This run uses the IHP SG13G2 PDK with a modified .lib file. The gates' delay, capacitance and power values were changed, so the results differ from those of the original IHP SG13G2. The other PDK files (.lef, .gds, wire RC) are unchanged.

<file path="src/rtl/priority_enc_pkg.sv">
// Shared helpers for the priority event encoder: index-width calculation.
package priority_enc_pkg;

    // Index width for an N-line encoder, never narrower than one bit.
    function automatic int clog2_min1(input int n);
        int r;
        r = 0;
        while ((1 << r) < n) r++;
        return (r < 1) ? 1 : r;
    endfunction

endpackage

</file>
<file path="src/rtl/priority_event_encoder_prio_sel.sv">
// Combinational selector: highest set index (fixed) or first set index after
// start, wrapping modulo N (round-robin).
module prio_sel
    import priority_enc_pkg::*;
#(
    parameter  int N       = 8,
    parameter  int RR_MODE = 0,
    localparam int W       = clog2_min1(N)
) (
    input  logic [N-1:0] cand,
    input  logic [W-1:0] start,
    output logic [W-1:0] idx,
    output logic         any
);

    logic [2*N-1:0] dbl;
    logic           found;
    int             first;

    assign dbl = {cand, cand};

    always_comb begin
        idx   = '0;
        any   = |cand;
        found = 1'b0;
        first = (int'(start) + 1) % N;
        if (RR_MODE == 0) begin
            for (int i = 0; i < N; i++)
                if (cand[i]) idx = W'(i);
        end else begin
            // Doubled vector lets the search run past N-1 without explicit wrap logic.
            for (int i = 0; i < N; i++) begin
                if (!found && dbl[first + i]) begin
                    idx   = W'((first + i) % N);
                    found = 1'b1;
                end
            end
        end
    end

endmodule

</file>
<file path="src/rtl/priority_event_encoder.sv">
// Registered N-line priority encoder: event capture into pending latches,
// selection of one pending index and a valid/ready output register.
module priority_event_encoder
    import priority_enc_pkg::*;
#(
    parameter  int N       = 8,
    parameter  int RR_MODE = 0,
    parameter  int EDGE    = 1,
    localparam int W       = clog2_min1(N)
) (
    input  logic         clk,
    input  logic         rst_n,
    input  logic [N-1:0] e,
    input  logic         en,
    input  logic         clr_all,
    output logic [W-1:0] s,
    output logic         s_valid,
    input  logic         s_ready,
    output logic [N-1:0] pend,
    output logic         busy,
    output logic         overrun
);

    logic [N-1:0] e_d;
    logic [N-1:0] cap;
    logic [N-1:0] clr_mask;
    logic [N-1:0] cand;
    logic [W-1:0] rr_ptr;
    logic [W-1:0] sel_idx;
    logic         sel_any;
    logic         accept;
    logic         load;

    assign accept   = s_valid & s_ready;
    assign clr_mask = accept ? (N'(1) << s) : '0;
    assign cap      = ((EDGE != 0) ? (e & ~e_d) : e) & {N{en}};
    assign cand     = pend & ~clr_mask;
    assign load     = ~s_valid | s_ready;
    assign busy     = |pend;

    prio_sel #(
        .N       (N),
        .RR_MODE (RR_MODE)
    ) u_sel (
        .cand  (cand),
        .start (rr_ptr),
        .idx   (sel_idx),
        .any   (sel_any)
    );

    always_ff @(posedge clk or negedge rst_n) begin
        if (!rst_n) begin
            e_d     <= '0;
            pend    <= '0;
            s       <= '0;
            s_valid <= 1'b0;
            overrun <= 1'b0;
            rr_ptr  <= W'(N - 1);
        end else begin
            e_d <= e;
            if (clr_all) begin
                pend    <= '0;
                s_valid <= 1'b0;
                overrun <= 1'b0;
            end else begin
                // A capture on the bit being accepted wins, keeping it pending.
                pend <= cand | cap;
                if (|(cap & cand)) overrun <= 1'b1;
                if (accept) rr_ptr <= s;
                if (load) begin
                    s_valid <= sel_any;
                    if (sel_any) s <= sel_idx;
                end
            end
        end
    end

endmodule
</file>
<file path="config.mk">
export PLATFORM = ihp-sg13g2
export DESIGN_NAME = priority_event_encoder
export DESIGN_NICKNAME = d
export VERILOG_FILES = /design/src/rtl/priority_enc_pkg.sv /design/src/rtl/priority_event_encoder_prio_sel.sv /design/src/rtl/priority_event_encoder.sv
export SDC_FILE = /design/constraint.sdc
export NUM_CORES = 1
export LEC_CHECK = 0
export BUFFER_PORTS_ARGS = -buffer_cell sg13g2_buf_2
export CORE_ASPECT_RATIO = 1.5
export CORE_UTILIZATION = 30
export DETAILED_ROUTE_END_ITERATION = 10
export HOLD_SLACK_MARGIN = 0.05
export LIB_FILES = /design/modified/sg13g2_stdcell_typ_1p20V_25C.lib
export SYNTH_ARGS = -nofsm -noshare
export SYNTH_HDL_FRONTEND = slang
export SYNTH_SLANG_ARGS = --single-unit
</file>
<file path="constraint.sdc">
create_clock -name clk -period 1.01 [get_ports clk]
set_input_delay 0.0505 -clock clk [delete_from_list [all_inputs] [get_ports clk]]
set_output_delay 0.0505 -clock clk [all_outputs]
set_load 0.03 [all_outputs]
</file>
<file path="ihp-sg13g2_excerpts/config.mk">
# Some lines of ihp-sg13g2/config.mk
# A value set with ?= is a default, which the design's own settings replace.
export DONT_USE_CELLS += \
sg13g2_lgcp_1 \
sg13g2_sighold \
sg13g2_slgcp_1 \
sg13g2_dfrbp_2
export MIN_ROUTING_LAYER    ?= Metal2
export MAX_ROUTING_LAYER    ?= Metal5
</file>
<file path="ihp-sg13g2_excerpts/tech.lef">
# Some lines of ihp-sg13g2/lef/sg13g2_tech.lef
LAYER Metal1
  TYPE ROUTING ;
  DIRECTION HORIZONTAL ;
  PITCH 0.42 ;
  WIDTH 0.16 ;
END Metal1
LAYER Metal2
  TYPE ROUTING ;
  DIRECTION VERTICAL ;
  PITCH 0.48 ;
  WIDTH 0.20 ;
END Metal2
LAYER Metal3
  TYPE ROUTING ;
  DIRECTION HORIZONTAL ;
  PITCH 0.42 ;
  WIDTH 0.20 ;
END Metal3
LAYER Metal4
  TYPE ROUTING ;
  DIRECTION VERTICAL ;
  PITCH 0.48 ;
  WIDTH 0.20 ;
END Metal4
LAYER Metal5
  TYPE ROUTING ;
  DIRECTION HORIZONTAL ;
  PITCH 0.42 ;
  WIDTH 0.20 ;
END Metal5
# Some lines of ihp-sg13g2/lef/sg13g2_stdcell.lef
SITE CoreSite
  CLASS CORE ;
  SIZE 0.48 BY 3.78 ;
END CoreSite
</file>
<file path="ihp-sg13g2_excerpts/setRC.tcl">
# Some lines of ihp-sg13g2/setRC.tcl
# Resistance in kohm and capacitance in pF, per um of wire. Final timing uses extracted values instead.
set_layer_rc -layer Metal2 -resistance 2.53519E-03 -capacitance 1.69121E-04
set_layer_rc -layer Metal3 -resistance 1.54329E-03 -capacitance 1.82832E-04
set_layer_rc -layer Metal4 -resistance 6.31424E-04 -capacitance 1.66454E-04
set_layer_rc -layer Metal5 -resistance 6.84051E-04 -capacitance 8.57431E-05
set_wire_rc -signal -resistance 2.07259E-03 -capacitance 1.73072E-04
set_wire_rc -clock -resistance 2.48603E-03 -capacitance 1.44812E-04
</file>
<file path="ihp-sg13g2_excerpts/modified/cells.lib">
/* modified .lib (not the original values) */
/* Excerpt of the modified library that the flow read. It holds, for a selection of cell families,
   the type with the most instances after synthesis of the first run. Some cells of the worst setup
   path after layout of the first run are included. Delay tables are given for some arcs of that
   path, cut to the rows and columns near its slews and loads. Where several tables fit an arc's
   edges, the slowest sets its delay; tables that set no delay on this path are left out. The other
   tables are samples, cut to their first index points. Other cells, attributes and tables are
   omitted. */
/* /design/modified/sg13g2_stdcell_typ_1p20V_25C.lib (modified) */
library (sg13g2_stdcell_typ_1p20V_25C) {
  delay_model : table_lookup;
  capacitive_load_unit (1,pf);
  leakage_power_unit : "1pW";
  time_unit : "1ns";
  voltage_unit : "1V";
  nom_voltage : 1.2;
  power_lut_template (POWER_7x7ds1) {
    variable_1 : input_transition_time;
    variable_2 : total_output_net_capacitance;
  }
  lu_table_template (TIMING_DELAY_7x7ds1) {
    variable_1 : input_net_transition;
    variable_2 : total_output_net_capacitance;
  }
  power_lut_template (passive_POWER_7x1ds1) {
    variable_1 : input_transition_time;
  }
  cell (sg13g2_a21oi_1) {
    area : 9.072;
    cell_leakage_power : 106.464;
    pin (Y) {
      direction : "output";
      function : "!((A1*A2)+B1)";
      timing () {
        related_pin : "A1";
        timing_sense : negative_unate;
        timing_type : combinational;
        cell_rise (TIMING_DELAY_7x7ds1) {
          index_1 ("0.0186, 0.0966");
          index_2 ("0.001, 0.0234, 0.039");
          values ( \
            "0.0304916, 0.116157, 0.174678", \
            "0.0472211, 0.137255, 0.196052" \
          );
        }
      }
    }
    pin (A1) {
      direction : "input";
      capacitance : 0.00265225;
      rise_capacitance : 0.00262761;
      fall_capacitance : 0.00267689;
    }
    pin (A2) {
      direction : "input";
      capacitance : 0.00268355;
      rise_capacitance : 0.00272432;
      fall_capacitance : 0.00264278;
    }
    pin (B1) {
      direction : "input";
      capacitance : 0.0025329;
      rise_capacitance : 0.00259494;
      fall_capacitance : 0.00247086;
    }
  }
  cell (sg13g2_and3_1) {
    area : 12.7008;
    cell_leakage_power : 130.529;
    pin (X) {
      direction : "output";
      function : "(A*B*C)";
      timing () {
        related_pin : "A";
        timing_sense : positive_unate;
        timing_type : combinational;
        cell_rise (TIMING_DELAY_7x7ds1) {
          index_1 ("0.0186, 0.0966, 0.174");
          index_2 ("0.001, 0.0234, 0.039");
          values ( \
            "0.0539402, 0.0993048, 0.125683", \
            "0.07302, 0.118691, 0.145241", \
            "0.0869094, 0.133501, 0.160065" \
          );
        }
      }
    }
    pin (A) {
      direction : "input";
      capacitance : 0.00284001;
      rise_capacitance : 0.00283203;
      fall_capacitance : 0.00284797;
    }
    pin (B) {
      direction : "input";
      capacitance : 0.00281614;
      rise_capacitance : 0.00286331;
      fall_capacitance : 0.00276896;
    }
    pin (C) {
      direction : "input";
      capacitance : 0.00282518;
      rise_capacitance : 0.0028858;
      fall_capacitance : 0.00276455;
    }
  }
  cell (sg13g2_buf_1) {
    area : 7.2576;
    cell_leakage_power : 134.587;
    pin (X) {
      direction : "output";
      function : "A";
    }
    pin (A) {
      direction : "input";
      capacitance : 0.00187861;
      rise_capacitance : 0.00190297;
      fall_capacitance : 0.00185426;
    }
  }
  cell (sg13g2_buf_2) {
    area : 9.072;
    pin (X) {
      direction : "output";
      function : "A";
      timing () {
        related_pin : "A";
        timing_sense : positive_unate;
        timing_type : combinational;
        cell_fall (TIMING_DELAY_7x7ds1) {
          index_1 ("0.0186, 0.0966");
          index_2 ("0.001, 0.0468, 0.078");
          values ( \
            "0.0415124, 0.0833462, 0.10724", \
            "0.0661835, 0.108901, 0.132853" \
          );
        }
      }
    }
    pin (A) {
      direction : "input";
      capacitance : 0.00217399;
      rise_capacitance : 0.00221029;
      fall_capacitance : 0.00213768;
    }
  }
  cell (sg13g2_dfrbpq_1) {
    area : 48.9888;
    cell_leakage_power : 444.149;
    pin (Q) {
      direction : "output";
      function : "IQ";
    }
    pin (CLK) {
      direction : "input";
      capacitance : 0.00354519;
      rise_capacitance : 0.00380077;
      fall_capacitance : 0.00324701;
      internal_power () {
        rise_power (passive_POWER_7x1ds1) {
          index_1 ("0.0186, 0.0966, 0.174");
          values ( \
            "0.00972118, 0.00938124, 0.00940447" \
          );
        }
      }
    }
    pin (D) {
      direction : "input";
      capacitance : 0.00181711;
      rise_capacitance : 0.0018042;
      fall_capacitance : 0.00183004;
    }
    pin (RESET_B) {
      direction : "input";
      capacitance : 0.00651092;
      rise_capacitance : 0.00652364;
      fall_capacitance : 0.00650033;
    }
    ff (IQ,IQN) {
      clear : "RESET_B'";
      clocked_on : "CLK";
      next_state : "D";
    }
  }
  cell (sg13g2_dfrbpq_2) {
    area : 50.8032;
    pin (Q) {
      direction : "output";
      function : "IQ";
      timing () {
        related_pin : "CLK";
        timing_sense : non_unate;
        timing_type : rising_edge;
        cell_fall (TIMING_DELAY_7x7ds1) {
          index_1 ("0.0186, 0.0966, 0.174");
          index_2 ("0.001, 0.0468");
          values ( \
            "0.133437, 0.183335", \
            "0.163498, 0.213339", \
            "0.18375, 0.233587" \
          );
        }
      }
    }
    pin (CLK) {
      direction : "input";
      capacitance : 0.0035572;
      rise_capacitance : 0.00381321;
      fall_capacitance : 0.00325851;
    }
    pin (D) {
      direction : "input";
      capacitance : 0.0018218;
      rise_capacitance : 0.00180906;
      fall_capacitance : 0.00183455;
    }
    pin (RESET_B) {
      direction : "input";
      capacitance : 0.00656732;
      rise_capacitance : 0.00658058;
      fall_capacitance : 0.00655628;
    }
    ff (IQ,IQN) {
      clear : "RESET_B'";
      clocked_on : "CLK";
      next_state : "D";
    }
  }
  cell (sg13g2_inv_1) {
    area : 5.4432;
    cell_leakage_power : 73.0837;
    pin (Y) {
      direction : "output";
      function : "!(A)";
      timing () {
        related_pin : "A";
        timing_sense : negative_unate;
        timing_type : combinational;
        cell_rise (TIMING_DELAY_7x7ds1) {
          index_1 ("0.0186, 0.0966");
          index_2 ("0.001, 0.0234, 0.039");
          values ( \
            "0.0113106, 0.0466933, 0.0704754", \
            "0.0219084, 0.0700585, 0.0947881" \
          );
        }
      }
    }
    pin (A) {
      direction : "input";
      capacitance : 0.00240866;
      rise_capacitance : 0.00245213;
      fall_capacitance : 0.0023652;
    }
  }
  cell (sg13g2_mux2_1) {
    area : 18.144;
    cell_leakage_power : 224.168;
    pin (X) {
      direction : "output";
      function : "(!S*A0)+(S*A1)";
      timing () {
        related_pin : "S";
        timing_sense : negative_unate;
        timing_type : combinational;
        when : "(A0 * !A1)";
        cell_fall (TIMING_DELAY_7x7ds1) {
          index_1 ("0.0186, 0.0966");
          index_2 ("0.001, 0.0234, 0.039");
          values ( \
            "0.0831642, 0.12281, 0.144487", \
            "0.103195, 0.142798, 0.164548" \
          );
        }
      }
    }
    pin (A0) {
      direction : "input";
      capacitance : 0.00250249;
      rise_capacitance : 0.00254071;
      fall_capacitance : 0.00246427;
    }
    pin (A1) {
      direction : "input";
      capacitance : 0.00259615;
      rise_capacitance : 0.00263421;
      fall_capacitance : 0.00255809;
    }
    pin (S) {
      direction : "input";
      capacitance : 0.00454528;
      rise_capacitance : 0.00458693;
      fall_capacitance : 0.00450363;
    }
  }
  cell (sg13g2_nand3b_1) {
    area : 12.7008;
    cell_leakage_power : 170.845;
    pin (Y) {
      direction : "output";
      function : "!(!A_N*B*C)";
      internal_power () {
        related_pin : "C";
        rise_power (POWER_7x7ds1) {
          index_1 ("0.0186, 0.0966, 0.174");
          index_2 ("0.001, 0.0234, 0.039");
          values ( \
            "0.00182773, 0.00184045, 0.00181381", \
            "0.00167494, 0.00176284, 0.00175006", \
            "0.00172409, 0.00171875, 0.00174225" \
          );
        }
      }
    }
    pin (A_N) {
      direction : "input";
      capacitance : 0.00253372;
      rise_capacitance : 0.00256787;
      fall_capacitance : 0.00249955;
    }
    pin (B) {
      direction : "input";
      capacitance : 0.00338932;
      rise_capacitance : 0.00350982;
      fall_capacitance : 0.00326881;
    }
    pin (C) {
      direction : "input";
      capacitance : 0.00340842;
      rise_capacitance : 0.00354671;
      fall_capacitance : 0.00327012;
    }
  }
  cell (sg13g2_nand4_1) {
    area : 10.8864;
    pin (Y) {
      direction : "output";
      function : "!(A*B*C*D)";
      timing () {
        related_pin : "C";
        timing_sense : negative_unate;
        timing_type : combinational;
        cell_fall (TIMING_DELAY_7x7ds1) {
          index_1 ("0.0966, 0.174");
          index_2 ("0.001, 0.0234, 0.039");
          values ( \
            "0.100646, 0.275618, 0.393625", \
            "0.117852, 0.300643, 0.419316" \
          );
        }
      }
    }
    pin (A) {
      direction : "input";
      capacitance : 0.00327297;
      rise_capacitance : 0.00330882;
      fall_capacitance : 0.00323712;
    }
    pin (B) {
      direction : "input";
      capacitance : 0.00343179;
      rise_capacitance : 0.00354196;
      fall_capacitance : 0.00332161;
    }
    pin (C) {
      direction : "input";
      capacitance : 0.00345314;
      rise_capacitance : 0.0035778;
      fall_capacitance : 0.00332848;
    }
    pin (D) {
      direction : "input";
      capacitance : 0.00341925;
      rise_capacitance : 0.00355825;
      fall_capacitance : 0.00328026;
    }
  }
  cell (sg13g2_nor3_2) {
    area : 16.3296;
    pin (Y) {
      direction : "output";
      function : "!(A+B+C)";
      timing () {
        related_pin : "C";
        timing_sense : negative_unate;
        timing_type : combinational;
        cell_rise (TIMING_DELAY_7x7ds1) {
          index_1 ("0.0186, 0.0966");
          index_2 ("0.001, 0.0468");
          values ( \
            "0.0277787, 0.152116", \
            "0.0417164, 0.169703" \
          );
        }
      }
    }
    pin (A) {
      direction : "input";
      capacitance : 0.00610527;
      rise_capacitance : 0.00603554;
      fall_capacitance : 0.006175;
    }
    pin (B) {
      direction : "input";
      capacitance : 0.00609691;
      rise_capacitance : 0.00609516;
      fall_capacitance : 0.00609865;
    }
    pin (C) {
      direction : "input";
      capacitance : 0.00590616;
      rise_capacitance : 0.00608774;
      fall_capacitance : 0.00572457;
    }
  }
  cell (sg13g2_nor4_1) {
    area : 10.8864;
    cell_leakage_power : 102.755;
    pin (Y) {
      direction : "output";
      function : "!(A+B+C+D)";
    }
    pin (A) {
      direction : "input";
      capacitance : 0.00316595;
      rise_capacitance : 0.00312954;
      fall_capacitance : 0.00320236;
    }
    pin (B) {
      direction : "input";
      capacitance : 0.00318318;
      rise_capacitance : 0.0031735;
      fall_capacitance : 0.00319285;
    }
    pin (C) {
      direction : "input";
      capacitance : 0.00315067;
      rise_capacitance : 0.00316534;
      fall_capacitance : 0.00313599;
    }
    pin (D) {
      direction : "input";
      capacitance : 0.00300255;
      rise_capacitance : 0.00309993;
      fall_capacitance : 0.00290517;
    }
  }
  cell (sg13g2_o21ai_1) {
    area : 9.072;
    cell_leakage_power : 111.443;
    pin (Y) {
      direction : "output";
      function : "!((A1+A2)*B1)";
      timing () {
        related_pin : "A1";
        timing_sense : negative_unate;
        timing_type : combinational;
        cell_rise (TIMING_DELAY_7x7ds1) {
          index_1 ("0.0186, 0.0966");
          index_2 ("0.001, 0.0234");
          values ( \
            "0.0541416, 0.181138", \
            "0.0772321, 0.207386" \
          );
        }
      }
      internal_power () {
        related_pin : "B1";
        rise_power (POWER_7x7ds1) {
          index_1 ("0.0186, 0.0966");
          index_2 ("0.001, 0.0234, 0.039");
          values ( \
            "0.0014327, 0.00186716, 0.00186071", \
            "0.00130295, 0.00166749, 0.00170045" \
          );
        }
      }
    }
    pin (A1) {
      direction : "input";
      capacitance : 0.00428187;
      rise_capacitance : 0.00439951;
      fall_capacitance : 0.00416423;
    }
    pin (A2) {
      direction : "input";
      capacitance : 0.00424256;
      rise_capacitance : 0.00447998;
      fall_capacitance : 0.00400515;
    }
    pin (B1) {
      direction : "input";
      capacitance : 0.00407623;
      rise_capacitance : 0.00419052;
      fall_capacitance : 0.00396194;
    }
  }
  cell (sg13g2_or2_1) {
    area : 9.072;
    cell_leakage_power : 95.3628;
    pin (X) {
      direction : "output";
      function : "(A+B)";
    }
    pin (A) {
      direction : "input";
      capacitance : 0.00301187;
      rise_capacitance : 0.00300035;
      fall_capacitance : 0.00302339;
    }
    pin (B) {
      direction : "input";
      capacitance : 0.00280249;
      rise_capacitance : 0.00286573;
      fall_capacitance : 0.00273923;
    }
  }
  cell (sg13g2_or2_2) {
    area : 10.8864;
    pin (X) {
      direction : "output";
      function : "(A+B)";
      timing () {
        related_pin : "B";
        timing_sense : positive_unate;
        timing_type : combinational;
        cell_rise (TIMING_DELAY_7x7ds1) {
          index_1 ("0.0186, 0.0966");
          index_2 ("0.001, 0.0468, 0.078");
          values ( \
            "0.0576578, 0.123096, 0.163111", \
            "0.0941105, 0.160467, 0.200557" \
          );
        }
      }
    }
    pin (A) {
      direction : "input";
      capacitance : 0.00299643;
      rise_capacitance : 0.00298213;
      fall_capacitance : 0.00301074;
    }
    pin (B) {
      direction : "input";
      capacitance : 0.00278603;
      rise_capacitance : 0.00284996;
      fall_capacitance : 0.00272209;
    }
  }
}
</file>
Results with the modified .lib:
# Cells and area after synthesis of the first run, for the excerpt's cell types
synth_cell_usage:
  columns: ["cell_type", "count", "area_um2"]
  rows:
  - ["dfrbpq_1", 21, 1028.8]
  - ["o21ai_1", 12, 108.9]
  - ["a21oi_1", 10, 90.7]
  - ["nand3b_1", 9, 114.3]
  - ["inv_1", 6, 32.7]
  - ["nor4_1", 4, 43.5]
  - ["mux2_1", 2, 36.3]
  - ["or2_1", 2, 18.1]
  - ["buf_1", 2, 14.5]
  - ["nor3_2", 1, 16.3]
  - ["and3_1", 1, 12.7]
  - ["nand4_1", 1, 10.9]
  - ["or2_2", 1, 10.9]
  - ["types not in the excerpt (8)", 22, 192.3]
  - ["total", 94, 1730.9]

# Worst setup path after layout of the first run, arc by arc
# Loads are pin plus wire capacitance. Wire resistance can move a delay away from a plain table lookup.
layout_path_start:
  path_kind: "reg-to-reg"
  launch_clk_at_ns: 0.1219
layout_path_arcs:
  columns: ["cell_type", "arc", "edge_in_out", "wire_delay_in_ns", "input_slew_ns", "fanout", "load_pF", "cell_delay_ns", "out_arrival_ns"]
  rows:
  - ["dfrbpq_2", "CLK->Q", "rise->fall", 0.0000, 0.0310, 4, 0.0159, 0.1544, 0.2762]
  - ["nand3b_1", "A_N->Y", "fall->fall", 0.0002, 0.0299, 1, 0.0035, 0.0924, 0.3688]
  - ["buf_1", "A->X", "fall->fall", 0.0000, 0.0550, 4, 0.0211, 0.0801, 0.4490]
  - ["o21ai_1", "A1->Y", "fall->rise", 0.0004, 0.0502, 2, 0.0092, 0.1102, 0.5595]
  - ["nand4_1", "C->Y", "rise->fall", 0.0001, 0.1026, 1, 0.0029, 0.1166, 0.6761]
  - ["buf_2", "A->X", "fall->fall", 0.0000, 0.0775, 2, 0.0116, 0.0699, 0.7460]
  - ["nor3_2", "C->Y", "fall->rise", 0.0002, 0.0216, 2, 0.0083, 0.0480, 0.7942]
  - ["or2_2", "B->X", "rise->rise", 0.0001, 0.0556, 2, 0.0110, 0.0893, 0.8836]
  - ["mux2_1", "S->X", "rise->fall", 0.0001, 0.0337, 1, 0.0021, 0.0889, 0.9726]
layout_path_end:
  arrival_ns: 0.9726
  t_required_ns: 1.0441
  setup_slack_ns: 0.0714

Results with the modified .lib:
==> results of run 1 <==
repair_timing:
action | CTS | global route
setup buffers | 0 | 1
hold buffers | 9 | 0
endpoints found under the setup margin | 0 | 2
resized for setup | 0 | 0
endpoints found under the hold margin | 11 | 0
cells by family (layout without fill, tap and decap cells):
group	after synthesis	after routing	synth area share [%]
buffers and inverters	8	65	2.725
multiplexers	2	2	2.096
AO/OA/AOI/OAI	23	23	12.26
flip-flops	21	21	59.43
AND/OR/NAND/NOR	40	40	23.48
synthesized netlist by cell type (2+ instances only):
cell	count
nor3_1	4
buf_1	2
nand2_1	3
o21ai_1	12
inv_1	6
nand3b_1	9
a21oi_1	10
nor2_1	4
nor4_1	4
or2_1	2
mux2_1	2
dfrbpq_1	21
nand2b_1	7
layout make-up:
type	count	area [um2]
flip-flops and latches	21	1032
clock buffers	8	116.1
inverters	6	32.66
multi-input cells	65	655.0
repair buffers	51	500.8
fillers	366	3237
worst max-delay path by stage:
stage | start | endpoint | slack, ns | cells past startpoint
6_report | s[2]$_DFFE_PN0P_ | s[1]$_DFFE_PN0P_ | 0.07 | 8
5_1_grt | s[2]$_DFFE_PN0P_ | s[0]$_DFFE_PN0P_ | 0.005 | 8
4_1_cts | s[2]$_DFFE_PN0P_ | s[0]$_DFFE_PN0P_ | 0.06 | 7
3_5_place_dp | s[2]$_DFFE_PN0P_ | s[1]$_DFFE_PN0P_ | 0.07 | 7
3_3_place_gp | s[2]$_DFFE_PN0P_ | s[0]$_DFFE_PN0P_ | 0.12 | 7
2_1_floorplan | s[2]$_DFFE_PN0P_ | s[1]$_DFFE_PN0P_ | -0.009 | 6
layer usage:
layer | routed length, um | share of wire (%) | vias to the layer above
Metal1 | - | - | 466
Metal2 | 2157 | 60 | 402
Metal4 | 131 | 3.6 | 0
Metal3 | 1330 | 37 | 23
Metal5 | 0 | 0 | -
power by group through the flow:
stage | Sequential (mW) | Clock (mW) | Combinational (mW)
floorplan | 1.19 | 0 | 0.135
global placement | 1.13 | 0 | 0.307
detailed placement | 1.14 | 0 | 0.311
CTS | 1.13 | 0.415 | 0.328
global route | 1.14 | 0.448 | 0.358
finish | 1.13 | 0.403 | 0.327
registers in the layout, summed over array words and instances (netlist names):
| register | flops |
|---|---|
| e_d | 8 |
| pend | 8 |
| s | 3 |
| overrun | 1 |
| s_valid | 1 |
worst register-to-register path, stage delays in order, from the launching register on:
cell and delay (ns):
dfrbpq_2 0.15, nand3b_1 0.09, buf_1 0.08, o21ai_1 0.11
nand4_1 0.12, buf_2 0.07, nor3_2 0.05, or2_2 0.09
mux2_1 0.09
==> metrics.yaml, run 1 <==
p_comb_share_pct: 17.6
row_count: 24
max_slew_margin_pct: 93.18
grt_max_degree: 9
track_usage_pct: 4.509
final_cell_mix: "27 x buf_2, 19 x dfrbpq_1, 15 x buf_1"
ctsRootBufferMaster: "buf_4"
worstMarginPinSlew_ns: 0.1711
stdcell_count: 151
post-route-cell-area_um2: 2337
finalMaxSlewViolations: 0
post-synth-top-area-cell: "dfrbpq_1"
top_usage_layer: "Metal2"
worstReg2RegStart: "s[2]$_DFFE_PN0P_"
initial_core_util_pct: 31.05
final_period_minus_worst_setup_slack_ns: 0.9386
rr_worst_depth: 8
floorplan.core_area_um2: 5574
yosysWarnings: 1
power.switching_uw: 462.1
holdWs_ns: 0.08347
setup_slack_ns: 0.07142
critical_path.cell_chain: "nand3b_1 > buf_1 > o21ai_1 > nand4_1 > buf_2 > nor3_2 > or2_2 > mux2_1"
area_after_dpl_um2: 2065
route.final.wire_length_um: 3619
power_internal_mw: 1.396
antenna_found_initial: 0
areaGrowthSynthToFinish_pct: 35.01
num_vias: 891
synth.ff_latch_count: 21
gr-usage-metal4_pct: 0
cts_max_level: 2
globalplace.congestion: 0.5122
worst_path_largest_cell_delay_ns: 0.15
dr.pass1.iters: 4
dominantRegCellSynth: "dfrbpq_1"
net_count_of_the_mapped_netlist: 107
maxCapViolCount: 0
critical_path.max_fanout: 4
buffer_ports.inserted: 26
outcome: "completed"
fmax_mhz: 1065
nets: 163
cts_inserted_buffers: 5
syn_inst: 94
viasPerCell: 5.901
globalRoutemetal2Util_pct: 13.07
finalSetupTns_ns: 0
maximum_vdd_drop_v: 0.006913
synth_sequential_area_ratio_pct: 59.43
worst_skew_pair.late_latency_ns: 0.12
post_route_cells_drive_above_1_share_pct: 26.49
synth.avg_cell_area_um2: 18.41
finClkSkew_ns: 0.001355
post-route-period-util_pct: 92.93
slowest_stage: "dfrbpq_2"
regToRegSetupSlack_ns: 0.07
cp-end-kind: "register"
synth.lib_cells_used.distinct: 21
maximum_clock_insertion_buffer_count: 2
clock_sinks: 21
grt.overflow.total: 0
fanout_violations: 0
path_class: "reg -> reg"
grt_util_metal3_pct: 5.996
seq_power_share_pct: 60.7
power.clock.fraction_pct: 21.7
ant_nets: 0
i_o_pin_count: 27
hold_viol: 0
mappedNetlistArea_um2: 1731
mostFrequentLayoutCell: "buf_2"
synth_top_area_share_pct: 59.43
dieWidth_um: 97.02
finalSetupViolations: 0
cts_tree: "built"
critical_path.n_buffers_inverters: 2
remaining_drc_errors: 0
worst-endpoint-required_ns: 1.04
number_of_global_route_vias_before_repair: 926
dpl_worst_slack_ns: 0.07022
final_total_power_mw: 1.858
worstPathArrival_ns: 0.97
cp-start-kind: "register"
die-height_um: 128.0
rsz0062_at_grt: "false"
standby_leakage_power_nw: 214.4
timing.critical_path.max_delay_family: "simple AND/OR/NAND/NOR gates"
power.switching_fraction_pct: 24.87
final_util_pct: 41.93
n_tap_cell: 0
netlist_top_cells_area: "dfrbpq_1 59%, nand3b_1 6.6%, o21ai_1 6.3%"
placed_cells_incl_taps: 133
powerDensity_nw_per_um2: 795.0
detail_route.iter0.violations: 80
antenna-diode-count: 0
clk_transition_reported_paths_ns: 0.03
detailed_place_hpwl_um: 2960
grt_first_pass_wirelength_um: 5889
hold_path_class: "in -> async"
worstReg2RegEnd: "s[1]$_DFFE_PN0P_"
dieArea_um2: 12420
wl_per_cell_um: 23.97
(Power assumes the default switching activity.)
==> inputs of run 2 (changes only) <==
--- a/config.mk
+++ b/config.mk
@@ -5,12 +5,13 @@
 export SDC_FILE = /design/constraint.sdc
 export NUM_CORES = 1
 export LEC_CHECK = 0
-export BUFFER_PORTS_ARGS = -buffer_cell sg13g2_buf_2
+export BUFFER_PORTS_ARGS = -buffer_cell sg13g2_buf_1
 export CORE_ASPECT_RATIO = 1.5
 export CORE_UTILIZATION = 30
 export DETAILED_ROUTE_END_ITERATION = 10
 export HOLD_SLACK_MARGIN = 0.05
 export LIB_FILES = /design/modified/sg13g2_stdcell_typ_1p20V_25C.lib
+export PLACE_DENSITY = 0.51
 export SYNTH_ARGS = -nofsm -noshare
 export SYNTH_HDL_FRONTEND = slang
 export SYNTH_SLANG_ARGS = --single-unit
Results with the modified .lib:
==> run 2 against run 1 <==
Net effect:
- worst setup slack barely moved
- non-clock buffer count fell by 1
- final area fell by 2.8%
- core utilization fell by 1.2 points
- hold slack got worse by 0.033 ns
- clock skew barely moved
- clock power rose by 2%
- critical path depth fell by 1
- critical endpoint unchanged
- sequential share of layout area rose by 1.3 points
- wire length rose by 0.28%
- sequential power barely moved
==> metrics.yaml, run 2 (same netlist as run 1, synthesis figures left out) <==
cp-start-kind: "register"
worstMarginPinSlew_ns: 0.1866
mostFrequentLayoutCell: "buf_1"
remaining_drc_errors: 0
globalplace.congestion: 0.4535
critical_path.max_fanout: 4
maximum_clock_insertion_buffer_count: 2
worst-path-stages: 7
number_of_global_route_vias_before_repair: 904
placed_cells_incl_taps: 132
areaGrowthSynthToFinish_pct: 31.24
ctsRootBufferMaster: "buf_4"
maximum_vdd_drop_v: 0.008260
route.final.wire_length_um: 3629
final_period_minus_worst_setup_slack_ns: 0.9383
outcome: "completed"
grt.overflow.total: 0
hold_path_class: "in -> reg"
i_o_pin_count: 27
worst_skew_pair.late_latency_ns: 0.13
standby_leakage_power_nw: 217.4
dr.pass1.iters: 4
detail_route.iter0.violations: 53
stdcell_count: 150
finalMaxSlewViolations: 0
final_util_pct: 40.76
clk_transition_reported_paths_ns: 0.03
buffer_ports.inserted: 26
dieArea_um2: 12420
powerDensity_nw_per_um2: 814.2
worst-endpoint-required_ns: 1.05
hold_viol: 0
cp-end-kind: "register"
n_tap_cell: 0
antenna_found_initial: 0
row_count: 24
largest_registers: "e_d (8), pend (8), s (3)"
maxCapViolCount: 0
initial_core_util_pct: 31.05
clock_sinks: 21
fmax_mhz: 1066
ant_nets: 0
worst_path_largest_cell_delay_ns: 0.18
area_after_dpl_um2: 2010
die-height_um: 128.0
slowest_stage: "nand4_1"
floorplan.core_area_um2: 5574
critical_path.n_buffers_inverters: 1
dieWidth_um: 97.02
final_cell_mix: "42 x buf_1, 19 x dfrbpq_1, 12 x o21ai_1"
cts_max_level: 2
finalSetupViolations: 0
viasPerCell: 5.753
antenna-diode-count: 0
final_total_power_mw: 1.850
post-route-period-util_pct: 92.90
num_vias: 863
detailed_place_hpwl_um: 2922
nets: 162
post_route_cells_drive_above_1_share_pct: 8.667
grt_max_degree: 9
max_slew_margin_pct: 92.56
cell_count_of_the_worst_hold_path: 2
wl_per_cell_um: 24.19
worstPathArrival_ns: 0.97
fanout_violations: 0
path_class: "reg -> reg"
grt_first_pass_wirelength_um: 5788
timing.critical_path.max_delay_family: "simple AND/OR/NAND/NOR gates"
finClkSkew_ns: 0.001195
cts_tree: "built"
critical_path.cell_chain: "nand3b_1 > buf_1 > o21ai_1 > nand4_1 > nor3_2 > or2_2 > mux2_1"
rr_worst_depth: 7
post-route-cell-area_um2: 2272
track_usage_pct: 4.553
cts_inserted_buffers: 5
run 2: changes by cell type in the layout (fill, tap and decap cells not counted):
cell           before  now
dlygate4sd3_1       9    8
buf_1              15   42
buf_2              27    0
run 2: what timing repair did:
item,CTS,global route
gates resized for setup,0,0
setup buffers,0,2
endpoints found under the setup margin,0,2
endpoints found under the hold margin,8,0
hold buffers,8,0
run 2: layout make-up:
cell class                      instances  area, um2
Timing Repair Buffer                   50      435.5
Clock buffer                            8      116.1
Inverter                                6      32.66
Multi-Input combinational cell         65      655.0
Fill cell                             358       3302
Sequential cell                        21       1032
run 2: power by group:
part / internal [mW] / switching (mW)
combinational: 0.103 / 0.208
clock: 0.200 / 0.213
sequential: 1.08 / 0.0501
run 2: final timing paths:
path,startpoint,to,slack [ns]
hold / removal,clr_all,pend[1]$_DFF_PN0_,0.05
setup reg to reg,s[2]$_DFFE_PN0P_,s[1]$_DFFE_PN0P_,0.07
min in group asynchronous,rst_n,e_d[4]$_DFF_PN0_,0.17
hold reg to reg,s[2]$_DFFE_PN0P_,s[2]$_DFFE_PN0P_,0.24
setup / recovery,s[2]$_DFFE_PN0P_,s[1]$_DFFE_PN0P_,0.07
max in group asynchronous,rst_n,pend[4]$_DFF_PN0_,0.62
run 2: through the flow:
stage	hold slack (ns)	worst slack (ns)	TNS [ns]
after CTS	0.05105	0.06479	0
after floorplan	0.07628	-0.008719	-0.01743
after detailed placement	0.1213	0.07704	0
final	0.05040	0.07172	0
after global placement	0.1200	0.1165	0
after global routing	0.05297	-0.009364	-0.01371
run 2: metal layers:
metal,GRT usage [%],vias up,wire length (um)
Metal1,-,463,-
Metal2,12.78,384,2095
Metal3,6.263,16,1450
Metal4,0.1229,0,82
Metal5,0,-,0
run 2: worst register-to-register path: cells and delay by family (launching register included):
| kind | cells | stage delay [ns] |
|---|---|---|
| compound gates | 1 | 0.10 |
| buf+inv | 1 | 0.08 |
| simple gates | 4 | 0.42 |
| mux | 1 | 0.09 |
| flops | 1 | 0.15 |
==> inputs of run 3 (changes only) <==
--- a/config.mk
+++ b/config.mk
@@ -11,7 +11,10 @@
 export DETAILED_ROUTE_END_ITERATION = 10
 export HOLD_SLACK_MARGIN = 0.05
 export LIB_FILES = /design/modified/sg13g2_stdcell_typ_1p20V_25C.lib
+export MAX_ROUTING_LAYER = Metal4
 export PLACE_DENSITY = 0.51
+export REMOVE_ABC_BUFFERS = 1
+export SKIP_LAST_GASP = 1
 export SYNTH_ARGS = -nofsm -noshare
 export SYNTH_HDL_FRONTEND = slang
 export SYNTH_SLANG_ARGS = --single-unit
Results with the modified .lib:
==> run 3 against run 2 <==
Net effect:
- clock skew grew 0.0032 ns
- first-iteration DRC count increased by 25%
- maximum frequency fell by 2.3%
- cell count up 1.3%
- worst setup slack lost 0.022 ns
- critical endpoint unchanged
==> metrics.yaml, run 3 (same netlist as run 1, synthesis figures left out) <==
outcome: "completed"
power.clock.fraction_pct: 22.4
ctsRootBufferMaster: "buf_4"
seq_power_share_pct: 60.6
powerDensity_nw_per_um2: 806.6
placed_cells_incl_taps: 133
critical_path.max_fanout: 4
number_of_global_route_vias_before_repair: 891
num_vias: 867
ant_nets: 0
remaining_drc_errors: 0
cts_tree: "built"
worst_path_largest_cell_delay_ns: 0.17
antenna-diode-count: 0
row_count: 24
detailed_place_hpwl_um: 2845
cell_count_of_the_worst_hold_path: 3
largest_registers: "e_d (8), pend (8), s (3)"
maximum_clock_insertion_buffer_count: 2
rr_worst_depth: 7
finalMaxSlewViolations: 0
mostFrequentLayoutCell: "buf_1"
worst_hold_startpoint: "en"
final_period_minus_worst_setup_slack_ns: 0.9606
hold_viol: 0
nets: 164
cp-end-kind: "register"
detail_route.iter0.violations: 66
cp-startpoint: "s[2]$_DFFE_PN0P_"
p_comb_share_pct: 17.0
hold_path_class: "in -> reg"
cp-start-kind: "register"
post_route_cells_drive_above_1_share_pct: 7.895
route.final.wire_length_um: 3520
worst-endpoint-required_ns: 1.05
standby_leakage_power_nw: 213.6
power.switching_uw: 470.5
cts_inserted_buffers: 5
path_class: "reg -> reg"
grt.overflow.total: 0
dieWidth_um: 97.02
worstReg2RegStart: "s[2]$_DFFE_PN0P_"
final_total_power_mw: 1.850
grt_max_degree: 9
grt_first_pass_wirelength_um: 5601
maximum_vdd_drop_v: 0.003354
finClkSkew_ns: 0.004397
power_internal_mw: 1.379
fanout_violations: 0
wl_per_cell_um: 23.16
power.switching_fraction_pct: 25.43
initial_core_util_pct: 31.05
n_tap_cell: 0
critical_path.cell_chain: "nand3b_1 > buf_2 > o21ai_1 > nand4_1 > nor3_2 > or2_2 > mux2_1"
fmax_mhz: 1041
worstPathArrival_ns: 1.00
stdcell_count: 152
clk_transition_reported_paths_ns: 0.03
dpl_worst_slack_ns: 0.01223
buffer_ports.inserted: 26
die-height_um: 128.0
max_slew_margin_pct: 93.60
track_usage_pct: 6.024
worst_skew_pair.late_latency_ns: 0.13
i_o_pin_count: 27
globalplace.congestion: 0.5550
cts_max_level: 2
dieArea_um2: 12420
antenna_found_initial: 0
dr.pass1.iters: 4
clock_sinks: 21
slowest_stage: "nand4_1"
final_cell_mix: "42 x buf_1, 21 x dfrbpq_1, 12 x o21ai_1"
viasPerCell: 5.704
floorplan.core_area_um2: 5574
finalSetupViolations: 0
setup_slack_ns: 0.04943
post-route-period-util_pct: 95.11
holdWs_ns: 0.08411
areaGrowthSynthToFinish_pct: 32.49
worstMarginPinSlew_ns: 0.1606
maxCapViolCount: 0
[run 3: cell types whose count changed in the layout (fill, tap and decap cells not counted), sizes merged]
cell and delta:
buf +1, dlygate4sd3 +1
[run 3: timing repair]
item	4_1_cts	5_1_grt
setup buffers	1	1
setup endpoints to repair	2	2
endpoints found under the hold margin	10	0
hold buffers	9	0
gates resized for setup	0	1
pin swaps	1	2
[run 3: critical path: cells and delay by family, from the launching register on]
| family | cells | cell delay [ns] |
|---|---|---|
| simple gates | 4 | 0.45 |
| flops | 1 | 0.15 |
| compound gates | 1 | 0.10 |
| mux | 1 | 0.09 |
| buf+inv | 1 | 0.08 |
[run 3: area by class of cell]
cell class,instances,area (um2)
inverter,6,32.66
fill,375,3280
timing repair buffer,52,460.9
clock buffer,8,116.1
multi-input combinational,65,655.0
sequential,21,1029
[run 3: final timing paths]
path	endpoint	slack (ns)
worst max-delay path	s[1]$_DFFE_PN0P_	0.05
worst min-delay path	pend[0]$_DFF_PN0_	0.08
worst max register to register	s[1]$_DFFE_PN0P_	0.05
worst min register to register	s[2]$_DFFE_PN0P_	0.25
max in group asynchronous	e_d[2]$_DFF_PN0_	0.66
min in group asynchronous	e_d[1]$_DFF_PN0_	0.15
[run 3: routing by layer]
layer / routed length [um] / up-vias / GRT usage, %
Metal2: 2080 / 392 / 12.49
Metal4: 55 / 0 / 0
Metal3: 1384 / 11 / 5.699
Metal5: 0 / - / -
Metal1: - / 464 / -
[run 3: power by group through the flow]
stage	sequential [mW]	combinational, mW	clock, mW
2_1_floorplan	1.18	0.131	0
3_3_place_gp	1.12	0.299	0
3_5_place_dp	1.13	0.297	0
4_1_cts	1.12	0.315	0.425
5_1_grt	1.13	0.345	0.464
6_report	1.12	0.315	0.415
[run 3: per-stage QoR]
step / cell area, um2 / util, % / TNS, ns
finish: 2293 / 41.15 / 0
global route: 2293 / 41.15 / -0.002161
CTS: 2284 / 40.98 / 0
detailed placement: 2014 / 36.13 / 0
global placement: 2014 / 36.13 / 0
floorplan: 1716 / - / -0.1722
